### src/rtl/calc_port_responder.sv
// Device end of the calculator request/response protocol: takes a command plus
// two operands on consecutive cycles and returns a coded result LATENCY cycles later.
module calc_port_responder #(
  parameter int LATENCY = 3  // legal range 1..8
) (
  input  logic        c_clk,
  input  logic        reset,
  input  logic [3:0]  req_cmd_in,
  input  logic [31:0] req_data_in,
  output logic [1:0]  out_resp,
  output logic [31:0] out_data,
  output logic        busy,
  output logic [0:0]  o_dbg_state
);

  localparam logic [0:0] S_IDLE  = 1'b0;
  localparam logic [0:0] S_OPND2 = 1'b1;

  localparam logic [3:0] CMD_NOP = 4'd0;
  localparam logic [3:0] CMD_ADD = 4'd1;
  localparam logic [3:0] CMD_SUB = 4'd2;
  localparam logic [3:0] CMD_SHL = 4'd5;
  localparam logic [3:0] CMD_SHR = 4'd6;

  localparam logic [1:0] RESP_NONE = 2'b00;
  localparam logic [1:0] RESP_OK   = 2'b01;
  localparam logic [1:0] RESP_OVF  = 2'b10;
  localparam logic [1:0] RESP_INV  = 2'b11;

  // Handshake: there is no ready. A nonzero req_cmd_in in IDLE is an accepted
  // command, and the next cycle's req_data_in is taken as operand2 regardless
  // of req_cmd_in. The response is a one-cycle pulse with no back-pressure.

  logic [0:0]  r_state;
  logic [3:0]  r_cmd;
  logic [31:0] r_op1;

  logic [LATENCY-1:0] r_pipe_valid;
  logic [1:0]         r_pipe_resp [LATENCY];
  logic [31:0]        r_pipe_data [LATENCY];

  logic        r_out_valid;
  logic [1:0]  r_out_resp;
  logic [31:0] r_out_data;

  logic [32:0] w_sum;
  logic [31:0] w_diff;
  logic [4:0]  w_shamt;
  logic [1:0]  w_result_resp;
  logic [31:0] w_result_data;
  logic        w_push;

  assign w_sum   = {1'b0, r_op1} + {1'b0, req_data_in};
  assign w_diff  = r_op1 - req_data_in;
  assign w_shamt = req_data_in[4:0];
  assign w_push  = (r_state == S_OPND2);

  always_comb begin
    w_result_resp = RESP_INV;
    w_result_data = 32'd0;
    case (r_cmd)
      CMD_ADD: begin
        if (w_sum[32]) begin
          w_result_resp = RESP_OVF;
        end else begin
          w_result_resp = RESP_OK;
          w_result_data = w_sum[31:0];
        end
      end
      CMD_SUB: begin
        if (req_data_in > r_op1) begin
          w_result_resp = RESP_OVF;
        end else begin
          w_result_resp = RESP_OK;
          w_result_data = w_diff;
        end
      end
      CMD_SHL: begin
        w_result_resp = RESP_OK;
        w_result_data = r_op1 << w_shamt;
      end
      CMD_SHR: begin
        w_result_resp = RESP_OK;
        w_result_data = r_op1 >> w_shamt;
      end
      default: begin
        w_result_resp = RESP_INV;
        w_result_data = 32'd0;
      end
    endcase
  end

  always_ff @(posedge c_clk) begin
    if (!reset) begin
      r_state <= S_IDLE;
      r_cmd   <= CMD_NOP;
      r_op1   <= 32'd0;
    end else begin
      case (r_state)
        S_IDLE: begin
          if (req_cmd_in != CMD_NOP) begin
            r_cmd   <= req_cmd_in;
            r_op1   <= req_data_in;
            r_state <= S_OPND2;
          end
        end
        S_OPND2: begin
          r_state <= S_IDLE;
        end
        default: begin
          r_state <= S_IDLE;
        end
      endcase
    end
  end

  // Stage 0 is loaded on the operand2 edge; the output register adds the final cycle.
  always_ff @(posedge c_clk) begin
    if (!reset) begin
      r_pipe_valid <= '0;
      for (int i = 0; i < LATENCY; i++) begin
        r_pipe_resp[i] <= RESP_NONE;
        r_pipe_data[i] <= 32'd0;
      end
    end else begin
      r_pipe_valid[0] <= w_push;
      r_pipe_resp[0]  <= w_result_resp;
      r_pipe_data[0]  <= w_result_data;
      for (int i = 1; i < LATENCY; i++) begin
        r_pipe_valid[i] <= r_pipe_valid[i-1];
        r_pipe_resp[i]  <= r_pipe_resp[i-1];
        r_pipe_data[i]  <= r_pipe_data[i-1];
      end
    end
  end

  always_ff @(posedge c_clk) begin
    if (!reset) begin
      r_out_valid <= 1'b0;
      r_out_resp  <= RESP_NONE;
      r_out_data  <= 32'd0;
    end else begin
      r_out_valid <= r_pipe_valid[LATENCY-1];
      if (r_pipe_valid[LATENCY-1]) begin
        r_out_resp <= r_pipe_resp[LATENCY-1];
        r_out_data <= r_pipe_data[LATENCY-1];
      end else begin
        r_out_resp <= RESP_NONE;
        r_out_data <= 32'd0;
      end
    end
  end

  // busy covers the response cycle too, so it drops the cycle after emission.
  assign busy        = (r_state == S_OPND2) | (|r_pipe_valid) | r_out_valid;
  assign out_resp    = r_out_resp;
  assign out_data    = r_out_data;
  assign o_dbg_state = r_state;

endmodule

### config.mk
export PLATFORM = ihp-sg13g2
export DESIGN_NAME = calc_port_responder
export DESIGN_NICKNAME = d
export VERILOG_FILES = /design/src/rtl/calc_port_responder.sv
export SDC_FILE = /design/constraint.sdc
export NUM_CORES = 1
export LEC_CHECK = 0
export BUFFER_PORTS_ARGS = -buffer_cell sg13g2_buf_2
export CORE_UTILIZATION = 51
export CTS_CLUSTER_DIAMETER = 60
export DETAILED_ROUTE_END_ITERATION = 8
export GPL_TIMING_DRIVEN = 0
export PLACE_DENSITY = 0.69
export SLEW_MARGIN = 20
export SYNTH_ARGS = -nofsm -noshare
export SYNTH_HDL_FRONTEND = slang
export SYNTH_SLANG_ARGS = --single-unit
### constraint.sdc
create_clock -name c_clk -period 5.1 [get_ports c_clk]
set_input_delay 0.51 -clock c_clk [delete_from_list [all_inputs] [get_ports c_clk]]
set_output_delay 0.51 -clock c_clk [all_outputs]
set_load 0.005 [all_outputs]
==> reports/results.md, run 1 <==
| Stage | Parameter | Value |
|:---|:---|:---|
| run status | Result of the run | complete, but fails checks |
| run status | Violations in the final reports | max-fanout violations |
| yosys | Cell count after synthesis | 1,640 |
| finish | Fraction of final layout cells with drive strength greater than 1 | 7.84% |
| placement | Routability congestion estimate from global placement | 0.591 |
| power and ir drop | Worst supply voltage drop on vdd | 6.51 mV |
| setup path | Nature of the critical path endpoint | flop |
| yosys | Yosys Warn Count | 1 |
| sta | Endpoints failing hold | 0 |
| yosys | Most used flip-flop cell after synthesis | dfrbpq_1 |
| yosys | Cell area after synthesis | 23,400 um2 |
| setup path | Data arrival at the endpoint of the critical path | 3610 ps |
| power and ir drop | Net switching share of the total power | 22.3% |
| drt | Highest routing layer actually used | Metal5 |
| sta | Number of max-fanout violations in the final report | 1 |
| floorplan | Effective utilization at floorplan | 51.8% |
| setup path | Top cell by count, worst path | buf_1 |
| grt | Number of antenna violations at the first check in global routing | 0 |
| sta | RSZ-0062 raised after global routing | false |
| sta | Final number of max-transition violations | 0 |
| sta | Worst slew slack as a fraction of its limit | 82.3% |
| sta | Endpoints failing setup | 0 |
| finish | Area growth from synthesis to layout | 17.6% |
| setup path | Logic depth of the worst register-to-register path | 18 |
| grt | Congestion Overflow GR | 0 |
| drt | Router iterations before antenna repair | 5 |
| finish | Final antenna diode count | 0 |
| worst hold path | Min-Delay Startpoint | r_pipe_data[2][2] |
| grt | Maximum number of pins on one net before global-route repair | 17 |
| yosys | Cell taking the most area after synthesis | dfrbpq_1 |
| setup path | Reg2Reg Launch Point | r_op1[2] |
| clock network | Gates resized, CTS repair | 0 |
| power and ir drop | Net switching power | 892 uW |
| sta | Final Critical Period | 3360 ps |
| sta | Slew of the pin with the lowest slew margin | 445 ps |
| clock network | Latest clock arrival within the worst-skew pair | 390 ps |
| clock network | Cts-stage hold buffer count | 0 |
| finish | Final Net Count | 2,067 |
| power and ir drop | Proportion of power drawn by combinational gates | 16.2% |
| setup path | Number of buffer and inverter stages on the critical path | 8 |
| yosys | Top cells by area, synth | dfrbpq_1 (37%), mux2_1 (8.4%), a21oi_1 (5.6%) |
| setup path | Number of logic stages on the critical path including buffering | 19 |
| placement | Total of buffers placed on input and output ports | 47 |
| drt | Wire length on Metal2 | 27,600 um |
| power and ir drop | Internal power | 3110 uW |
| sta | Max Clock Skew | 26.4 ps |
| floorplan | Die span in x | 249 um |
| drt | Routed Metal3 length | 24,600 um |
| finish | Fill cell instance count of the final layout | 2,500 |
| floorplan | Taps Inserted | 0 |
| setup path | Category of the most critical setup path | primary input to flop |
| grt | Global Route Usage Sum | 12.6% |
| finish | Area taken by multi-input logic gates | 12,800 um2 |
| setup path | Slowest cell on crit path | buf_1 |
| clock network | Clock Pin Slew Worst Setup and Hold Paths | 30 ps |
| finish | Post-route cell area | 27,500 um2 |
| setup path | Critical path, cell by cell | buf_2 > buf_16 > buf_1 > nand2b_2 > a221oi_1 > o21ai_1 > a21o_1 > a21o_2 > a21o_1 > a221oi_1 > nor2_1 > nor2b_1 > buf_8 > buf_16 > buf_1 > buf_8 > buf_1 > a22oi_1 > a21oi_1 |
| clock network | Clock root buffer master | buf_8 |
| drt | Overall routed net length | 59,100 um |
| power and ir drop | Portion of total power attributed to the clock network | 35.6% |
| yosys | Unique cell type count in the Yosys netlist | 39 |
| floorplan | Io pins | 74 |
| sta | Post-route clock period utilization | 65.9% |
| floorplan | Die Span Y | 249 um |
| setup path | Worst path top cell family by delay | compound AO/OA/AOI/OAI gates |
| yosys | Synth Area per Inst | 14.3 um2 |
| drt | Total number of vias | 12,800 |
| drt | Avg Vias per Cell | 6.29 |
| yosys | Sequential area share after synthesis | 37.0% |
| floorplan | Core Footprint | 45,200 um2 |
| power and ir drop | Areal power density over the cells | 145 nW/um2 |
| sta | Total negative slack for setup checks | 0 ps |
| clock network | Clock Sink Count | 177 |
| grt | Wire length of the first global-routing pass | 89,200 um |
| drt | ANT nets after route | 0 |
| setup path | Origin of the worst setup path | req_data_in[1] |
| clock network | TritonCTS clock tree | built |
| power and ir drop | Reported leakage power | 1.24 uW |
| floorplan | Floorplan die area | 62,100 um2 |
| drt | Final routed wire length divided by cell count | 29.0 um |
| grt | Number of global-route vias before repair | 12,600 |
| setup path | Slowest Stage Delay on Critical Path | 270 ps |
| clock network | Post-CTS Setup Inserts | 0 |
| sta | Highest achievable clock rate | 297 MHz |
| drt | Starting DRT DRC Count | 1,168 |
| floorplan | Num rows | 56 |
| flow run | Max-capacitance violation count | 0 |
| setup path | Worst path required time | 5340 ps |
| yosys | Flip-flop and latch count after synthesis | 177 |
| placement | Instance area at placement | 26,000 um2 |
| power and ir drop | Sequential share of power | 48.2% |
| worst hold path | Class of the worst hold path | flop to flop |
| worst hold path | WHS Path Cells | 1 |
| clock network | CTS Buffer Depth | 3 |
| clock network | Inserted Clock Buffers | 49 |
| drt | Metal4 WL | 6500 um |
| placement | Detailed Place HPWL | 48,100 um |
| setup path | Largest fanout on the critical path | 8 |
| yosys | Area fraction of the dominant cell type after synthesis | 37.0% |
| drt | Drt drc | 0 |
| clock network | H-tree levels | 5 |
| setup path | Element type at the critical path start | primary input |
| finish | Reg area | 8670 um2 |
[routing by layer]
metal / GRT usage (%) / vias up
Metal5: 0.191 / -
Metal4: 2.32 / 50
Metal3: 18.9 / 801
Metal2: 30.3 / 5654
Metal1: - / 6341
[cells in the mapped netlist, types with 2 or more instances]
| master | instances |
|---|---|
| dfrbpq_1 | 177 |
| nor2_1 | 170 |
| a21oi_1 | 145 |
| nand2_1 | 138 |
| buf_1 | 131 |
| o21ai_1 | 129 |
| and2_1 | 125 |
| mux2_1 | 109 |
| nor2b_1 | 62 |
| a22oi_1 | 50 |
| a221oi_1 | 44 |
| nand2b_1 | 43 |
| inv_1 | 41 |
| nand3_1 | 34 |
| nor3_1 | 34 |
| xnor2_1 | 33 |
| buf_2 | 29 |
| xor2_1 | 27 |
| a21o_1 | 22 |
| or2_1 | 16 |
| buf_4 | 15 |
| mux4_1 | 10 |
| and3_1 | 9 |
| nor4_1 | 8 |
| nand4_1 | 7 |
| buf_8 | 6 |
| nand3b_1 | 5 |
| nand2_2 | 3 |
| a21oi_2 | 2 |
| and4_1 | 2 |
| buf_16 | 2 |
| nand2b_2 | 2 |
| nor2b_2 | 2 |
| or3_1 | 2 |
| or4_1 | 2 |
[metrics by stage]
| step | hold WS, ps | worst slack [ps] | util (%) | instances | power [uW] |
|---|---|---|---|---|---|
| 2_1_floorplan | 244 | 2870 | - | 1816 | 2390 |
| 3_3_place_gp | 245 | 2200 | 55.6 | 1863 | 2530 |
| 3_5_place_dp | 246 | 1430 | 57.4 | 1978 | 2570 |
| 4_1_cts | 224 | 1860 | 60.9 | 2042 | 4000 |
| 5_1_grt | 148 | 1640 | 60.9 | 2042 | 4150 |
| 6_report | 231 | 1740 | 60.9 | 2042 | 4000 |
[final cells by class]
cell class	count	area share [%]
Multi-Input combinational cell	1238	46.7
Sequential cell	177	31.5
Buffer	183	6.04
Clock buffer	49	5.46
Tie cell	177	4.66
Timing Repair Buffer	162	4.58
Inverter	41	0.810
Clock inverter	15	0.296
[layout by cell type (no fill, tap or decap), types with 50 or more instances in the layout]
cell type | Yosys | layout
buf_1 | 131 | 246
dfrbpq_1 | 177 | 177
tiehi | 1 | 177
nor2_1 | 170 | 170
a21oi_1 | 145 | 145
nand2_1 | 138 | 138
o21ai_1 | 129 | 129
and2_1 | 125 | 125
mux2_1 | 109 | 109
buf_2 | 29 | 76
nor2b_1 | 62 | 62
inv_1 | 41 | 56
a22oi_1 | 50 | 50
[final timing paths]
check	to	slack, ps
worst max-delay path	r_pipe_data[0][22]	1740
worst min-delay path	out_data[2]	230
worst max register to register	r_pipe_data[0][22]	1850
worst min register to register	out_data[2]	230
[power groups by stage]
stage	Combinational (uW)	Clock [uW]	Sequential, uW
finish	649	1420	1930
global route	699	1520	1930
detailed placement	625	0	1950
floorplan	444	0	1940
global placement	589	0	1950
CTS	627	1450	1930
[logic make-up after synthesis]
group | count (synthesis) | synth area share [%]
DFF | 177 | 37.0
buffers and inverters | 224 | 8.06
AOI/OAI and AO/OA | 393 | 17.0
and+or+nand+nor | 666 | 24.0
xor gates and xnor gates | 60 | 3.72
muxes | 119 | 10.1
other | 1 | 0.0310
[flip-flops by register name, summed over array words and instances, names as in the netlist]
signal and cells:
o_dbg_state 1, out_data 32, out_resp 2, r_cmd 4, r_op1 32, r_out_valid 1
r_pipe_data 96, r_pipe_resp 6, r_pipe_valid 3
Power figures use the tool's default switching activity.
==> inputs of run 2 (changes only) <==
==> constraint.sdc (replaced) <==
create_clock -name c_clk -period 3.28 [get_ports c_clk]
set_input_delay 0.328 -clock c_clk [delete_from_list [all_inputs] [get_ports c_clk]]
set_output_delay 0.328 -clock c_clk [all_outputs]
set_load 0.005 [all_outputs]
==> run 2 against run 1 <==
Compared with the run above: the run still ends with max-fanout violations unresolved; count of clock-buffer cells in the layout stayed put; cell area hardly changed; clock skew is 1.9 ps lower; sequential power is 55% higher; wire length hardly changed; setup slack worse by 1600 ps; non-clock buffer count stayed put; hold slack worse by 94 ps; core utilization hardly changed; largest power group unchanged.
==> reports/results.md, run 2 (same netlist as run 1, synthesis figures left out) <==
| Stage | Parameter | Value |
|:---|:---|:---|
| sta | Worst slew slack as a fraction of its limit | 81.5% |
| setup path | Largest fanout on the critical path | 8 |
| clock network | Inserted Clock Buffers | 49 |
| placement | Detailed Place HPWL | 48,100 um |
| run status | Violations in the final reports | max-fanout violations |
| power and ir drop | Net switching share of the total power | 22.3% |
| floorplan | Num rows | 56 |
| finish | Commonest non-fill, non-tap cell in the layout | buf_1 |
| floorplan | Effective utilization at floorplan | 51.8% |
| power and ir drop | Internal power | 4830 uW |
| drt | Overall routed net length | 59,200 um |
| flow run | Max-capacitance violation count | 0 |
| finish | Post-route cell area | 27,500 um2 |
| power and ir drop | Net switching power | 1380 uW |
| grt | Wire length of the first global-routing pass | 89,200 um |
| finish | Area growth from synthesis to layout | 17.6% |
| run status | Result of the run | complete, but fails checks |
| setup path | Slowest cell on crit path | buf_1 |
| setup path | Category of the most critical setup path | flop to flop |
| grt | Global Route Usage Sum | 12.6% |
| setup path | Element type at the critical path start | flop |
| drt | ANT nets after route | 0 |
| grt | Congestion Overflow GR | 0 |
| drt | Total number of vias | 12,900 |
| drt | Wire length on Metal2 | 27,900 um |
| clock network | Clock Pin Slew Worst Setup and Hold Paths | 40 ps |
| placement | Routability congestion estimate from global placement | 0.591 |
| setup path | Critical path, cell by cell | buf_8 > buf_1 > or2_1 > buf_2 > and2_1 > buf_1 > nand2_1 > a221oi_1 > a221oi_1 > o21ai_1 > a21oi_1 > nor2_1 > buf_8 > buf_1 > nand2_1 > nor4_1 > nor2_1 |
| finish | Final antenna diode count | 0 |
| drt | Metal4 WL | 6250 um |
| sta | RSZ-0062 raised after global routing | false |
| floorplan | Core Footprint | 45,200 um2 |
| setup path | Nature of the critical path endpoint | flop |
| clock network | Latest clock arrival within the worst-skew pair | 390 ps |
| finish | Final Net Count | 2,067 |
| finish | Commonest cells after routing, fill and taps aside | buf_1 (245), dfrbpq_1 (177), tiehi (177), nor2_1 (170), a21oi_1 (145) |
| power and ir drop | Reported leakage power | 1.24 uW |
| floorplan | Taps Inserted | 0 |
| sta | Post-route clock period utilization | 96.2% |
| power and ir drop | Sequential share of power | 48.2% |
| sta | Max Clock Skew | 24.5 ps |
| floorplan | Floorplan die area | 62,100 um2 |
| grt | Metal3 layer usage reported by global route | 18.9% |
| floorplan | Io pins | 74 |
| finish | Fraction of final layout cells with drive strength greater than 1 | 7.88% |
| drt | Starting DRT DRC Count | 1,152 |
| floorplan | Die span in x | 249 um |
| grt | Fraction of Metal4 tracks used by global routing | 2.32% |
| finish | Fin util | 60.9% |
| sta | Highest achievable clock rate | 317 MHz |
| finish | Largest register FFs | 96 |
| grt | Most congested layer reported by global routing | Metal2 |
| grt | Global-route Metal2 utilization | 30.3% |
| setup path | Data arrival at the endpoint of the critical path | 3410 ps |
| drt | Router iterations before antenna repair | 5 |
| clock network | CTS Buffer Depth | 3 |
| placement | Total of buffers placed on input and output ports | 47 |
| finish | Register name with the most flops | r_pipe_data |
| grt | Number of global-route vias before repair | 12,600 |
| power and ir drop | Portion of total power attributed to the clock network | 35.5% |
| finish | Fill cell instance count of the final layout | 2,499 |
| sta | Number of max-fanout violations in the final report | 1 |
| sta | Endpoints failing setup | 0 |
| setup path | Slowest Stage Delay on Critical Path | 290 ps |
| drt | Avg Vias per Cell | 6.31 |
| clock network | Post-CTS Setup Inserts | 0 |
| sta | Final Critical Period | 3150 ps |
| grt | Maximum number of pins on one net before global-route repair | 17 |
| power and ir drop | Worst supply voltage drop on vdd | 10.1 mV |
| clock network | H-tree levels | 5 |
| clock network | Clock root buffer master | buf_8 |
| sta | Total negative slack for setup checks | 0 ps |
| worst hold path | Class of the worst hold path | primary input to flop |
| placement | Instance area at placement | 26,000 um2 |
| setup path | Worst path required time | 3530 ps |
| grt | Number of antenna violations at the first check in global routing | 0 |
| power and ir drop | Proportion of power drawn by combinational gates | 16.3% |
| drt | Routed Metal3 length | 24,500 um |
| sta | Final number of max-transition violations | 0 |
| drt | Drt drc | 0 |
| setup path | Top cell by count, worst path | buf_1 |
| clock network | Clock Sink Count | 177 |
| sta | Endpoints failing hold | 0 |
| floorplan | Die Span Y | 249 um |
| sta | Slew of the pin with the lowest slew margin | 463 ps |
| clock network | TritonCTS clock tree | built |
| power and ir drop | Areal power density over the cells | 226 nW/um2 |
| drt | Final routed wire length divided by cell count | 29.0 um |
[run 2: final cells by class]
class                           count  area (um2)  area share [%]
Buffer                            183        1660            6.04
Inverter                           41         223           0.810
Tie cell                          177        1280            4.66
Clock buffer                       49        1500            5.46
Sequential cell                   177        8670            31.5
Multi-Input combinational cell   1238       12800            46.7
Timing Repair Buffer              162        1260            4.59
Clock inverter                     15        81.6           0.296
[run 2: repair_timing]
item                       CTS  global route
gates resized for setup      0             1
hold buffers                 0             0
setup endpoints to repair    0             5
[run 2: worst max-delay path: cells and delay by family, from the launching register on]
family,cells,cell delay [ps]
and+or+nand+nor,7,1130
buffers and inverters,6,860
AOI/OAI and AO/OA,4,850
DFF,1,190
[run 2: final timing paths]
path / from / end / slack, ps / cells past startpoint
worst max-delay path: r_op1[2] / r_pipe_resp[0][0] / 130 / 17
worst min-delay path: req_cmd_in[1] / r_cmd[1] / 140 / 3
worst max register to register: r_op1[2] / r_pipe_resp[0][0] / 130 / 17
worst min register to register: r_pipe_data[2][2] / out_data[2] / 230 / 1
[run 2: power groups by stage]
stage	registers [uW]	clock network (uW)	logic, uW
3_5_place_dp	3030	0	971
3_3_place_gp	3030	0	915
6_report	3000	2210	1010
2_1_floorplan	3020	0	691
4_1_cts	3000	2250	974
5_1_grt	3000	2360	1090
[run 2: layer usage]
metal | up-vias | part of all wire (%)
Metal4 | 74 | 11
Metal2 | 5724 | 47
Metal3 | 740 | 41
Metal1 | 6343 | -
Metal5 | - | 0.89
[run 2: stage by stage]
stage / setup WS [ps] / instances / total power (uW) / hold slack, ps
after floorplan: 1230 / 1816 / 3710 / 244
final: 125 / 2042 / 6220 / 137
after detailed placement: -212 / 1978 / 4000 / 246
after global placement: 561 / 1863 / 3940 / 245
after CTS: 108 / 2042 / 6230 / 131
after global routing: 84.1 / 2042 / 6450 / 110
==> inputs of run 3 (changes only) <==
--- a/config.mk
+++ b/config.mk
@@ -5,12 +5,12 @@
 export SDC_FILE = /design/constraint.sdc
 export NUM_CORES = 1
 export LEC_CHECK = 0
-export BUFFER_PORTS_ARGS = -buffer_cell sg13g2_buf_2
+export BUFFER_PORTS_ARGS = -buffer_cell sg13g2_buf_1
 export CORE_UTILIZATION = 51
 export CTS_CLUSTER_DIAMETER = 60
 export DETAILED_ROUTE_END_ITERATION = 8
 export GPL_TIMING_DRIVEN = 0
-export PLACE_DENSITY = 0.69
+export PLACE_DENSITY = 0.72
 export SLEW_MARGIN = 20
 export SYNTH_ARGS = -nofsm -noshare
 export SYNTH_HDL_FRONTEND = slang
==> constraint.sdc (replaced) <==
create_clock -name c_clk -period 2.7 [get_ports c_clk]
set_input_delay 0.27 -clock c_clk [delete_from_list [all_inputs] [get_ports c_clk]]
set_output_delay 0.27 -clock c_clk [all_outputs]
set_load 0.005 [all_outputs]
==> run 3 against run 2 <==
Compared with the run above: the flow still finishes with violations (max-fanout violations); combinational power rose by 24%; via count rose by 1.1%; core utilization rose by 0.37 points; critical path depth did not move; die area did not move; count of clock-buffer cells in the layout did not move; clock power rose by 21%; maximum frequency rose by 21%; global-route usage fell by 0.27 points; cell area rose by 0.61%; power rose by 22%; critical path type unchanged; highest routed layer unchanged.
==> reports/results.md, run 3 (same netlist as run 1, synthesis figures left out) <==
| Stage | Parameter | Value |
|:---|:---|:---|
| sta | Highest achievable clock rate | 383 MHz |
| worst hold path | Min-Delay Startpoint | req_cmd_in[3] |
| power and ir drop | Power after layout | 7560 uW |
| floorplan | Die Span Y | 249 um |
| setup path | FF-to-FF End | r_pipe_data[0][17] |
| clock network | Inserted Clock Buffers | 49 |
| worst hold path | Class of the worst hold path | primary input to flop |
| setup path | Worst path required time | 2940 ps |
| run status | Violations in the final reports | max-fanout violations |
| sta | Total negative slack for setup checks | 0 ps |
| grt | Global Route Usage Sum | 12.3% |
| setup path | Logic depth of the worst register-to-register path | 17 |
| run status | Result of the run | complete, but fails checks |
| power and ir drop | Areal power density over the cells | 273 nW/um2 |
| floorplan | Io pins | 74 |
| floorplan | Die span in x | 249 um |
| drt | Starting DRT DRC Count | 1,238 |
| placement | Worst slack after detailed placement | -742 ps |
| placement | Detailed Place HPWL | 47,500 um |
| finish | Register name with the most flops | r_pipe_data |
| clock network | Clock Sink Count | 177 |
| sta | Number of max-fanout violations in the final report | 1 |
| sta | Least setup slack across all paths after layout | 91.5 ps |
| sta | Endpoints failing setup | 0 |
| drt | Overall routed net length | 58,600 um |
| clock network | CTS Buffer Depth | 3 |
| sta | Worst slew slack as a fraction of its limit | 84.2% |
| sta | Endpoints failing hold | 0 |
| sta | Slew of the pin with the lowest slew margin | 396 ps |
| finish | Final antenna diode count | 0 |
| floorplan | Effective utilization at floorplan | 51.8% |
| clock network | Clock root buffer master | buf_8 |
| drt | Final routed wire length divided by cell count | 28.5 um |
| finish | Commonest non-fill, non-tap cell in the layout | buf_1 |
| finish | Area growth from synthesis to layout | 18.3% |
| sta | RSZ-0062 raised after global routing | false |
| setup path | Reg2Reg Launch Point | r_op1[4] |
| grt | Maximum number of pins on one net before global-route repair | 17 |
| sta | Final Critical Period | 2610 ps |
| setup path | Element type at the critical path start | flop |
| floorplan | Taps Inserted | 0 |
| floorplan | Floorplan die area | 62,100 um2 |
| setup path | Data arrival at the endpoint of the critical path | 2850 ps |
| power and ir drop | Reported leakage power | 1.23 uW |
| placement | Total of buffers placed on input and output ports | 47 |
| setup path | Nature of the critical path endpoint | flop |
| clock network | Latest clock arrival within the worst-skew pair | 370 ps |
| sta | Max Clock Skew | 15.6 ps |
| finish | Commonest cells after routing, fill and taps aside | buf_1 (298), dfrbpq_1 (177), tiehi (177), nor2_1 (169), a21oi_1 (141) |
| setup path | Origin of the worst setup path | r_op1[4] |
| clock network | TritonCTS clock tree | built |
| grt | Number of antenna violations at the first check in global routing | 0 |
| setup path | Category of the most critical setup path | flop to flop |
| placement | Routability congestion estimate from global placement | 0.585 |
| drt | Router iterations before antenna repair | 5 |
| power and ir drop | Worst supply voltage drop on vdd | 5.42 mV |
| grt | Congestion Overflow GR | 0 |
| flow run | Max-capacitance violation count | 0 |
| drt | ANT nets after route | 0 |
| clock network | H-tree levels | 5 |
| sta | Final number of max-transition violations | 0 |
| floorplan | Num rows | 56 |
| sta | Worst-case hold slack | 86.3 ps |
| finish | Area taken by multi-input logic gates | 12,900 um2 |
| finish | Fin util | 61.3% |
| grt | Wire length of the first global-routing pass | 87,700 um |
| setup path | Crit path to | r_pipe_data[0][17] |
| drt | Avg Vias per Cell | 6.33 |
| clock network | Clock Pin Slew Worst Setup and Hold Paths | 30 ps |
| finish | Fraction of final layout cells with drive strength greater than 1 | 6.80% |
| setup path | Slack of the worst reg-to-reg path | 90 ps |
| setup path | Largest fanout on the critical path | 8 |
| sta | Post-route clock period utilization | 96.6% |
| finish | Reg area | 8670 um2 |
| finish | Final Net Count | 2,084 |
| drt | Total number of vias | 13,000 |
| grt | Number of global-route vias before repair | 12,600 |
| floorplan | Core Footprint | 45,200 um2 |
| drt | Drt drc | 0 |
| finish | Largest register FFs | 96 |
| finish | Fill cell instance count of the final layout | 2,471 |
## run 3: cell types whose count changed in the layout (fill, tap and decap cells not counted), sizes merged
cell and delta:
buf +17
## run 3: cell type report
| type | instances | share of cell area (%) |
|---|---|---|
| plain buffers | 183 | 6.00 |
| clock inverters | 15 | 0.295 |
| inverters | 41 | 0.819 |
| tie cells | 177 | 4.64 |
| repair buffers | 179 | 4.93 |
| clock buffers | 49 | 5.43 |
| multi-input cells | 1238 | 46.6 |
| flip-flops and latches | 177 | 31.3 |
## run 3: worst min-delay path by stage
stage | endpoint | slack (ps) | cells past startpoint
5_1_grt | r_cmd[3] | 60 | 3
4_1_cts | r_cmd[3] | 70 | 3
3_3_place_gp | out_data[2] | 250 | 1
3_5_place_dp | out_data[3] | 250 | 1
6_report | r_cmd[3] | 90 | 3
2_1_floorplan | out_data[0] | 240 | 1
## run 3: worst max-delay path, cell delays in order, from the launching register on
cell      delay, ps
dfrbpq_1        190
buf_2           100
buf_1           210
nor2_1           90
a21oi_1         170
nor2_1          100
a221oi_1        160
a221oi_1        120
buf_2           130
o21ai_1          90
buf_2           120
a21oi_2          70
or2_1           120
buf_4           110
buf_2           120
buf_2           170
a221oi_1        340
nor2_1           80
## run 3: report_power, final
group	internal [uW]	total, uW	switching [uW]
Sequential	3630	3640	12.6
Clock	1770	2670	896
Combinational	477	1250	767
Total	5880	7560	1680
## run 3: what timing repair did
item	CTS	global route
hold endpoints to repair	0	0
pin swaps	8	14
hold buffers	0	0
gates resized for setup	11	21
endpoints found under the setup margin	29	28
setup buffers	4	13
## run 3: stage by stage
step | std cells | area, um2
finish | 2059 | 27700
global route | 2059 | 27700
CTS | 2046 | 27500
detailed placement | 1978 | 25900
global placement | 1863 | 25000
floorplan | 1816 | 24700
## run 3: layer usage
metal	vias to the layer above	routed length, um	track usage [%]
Metal1	6376	-	-
Metal5	-	491	0.123
Metal3	811	24400	18.5
Metal2	5763	26500	29.3
Metal4	75	7210	2.72
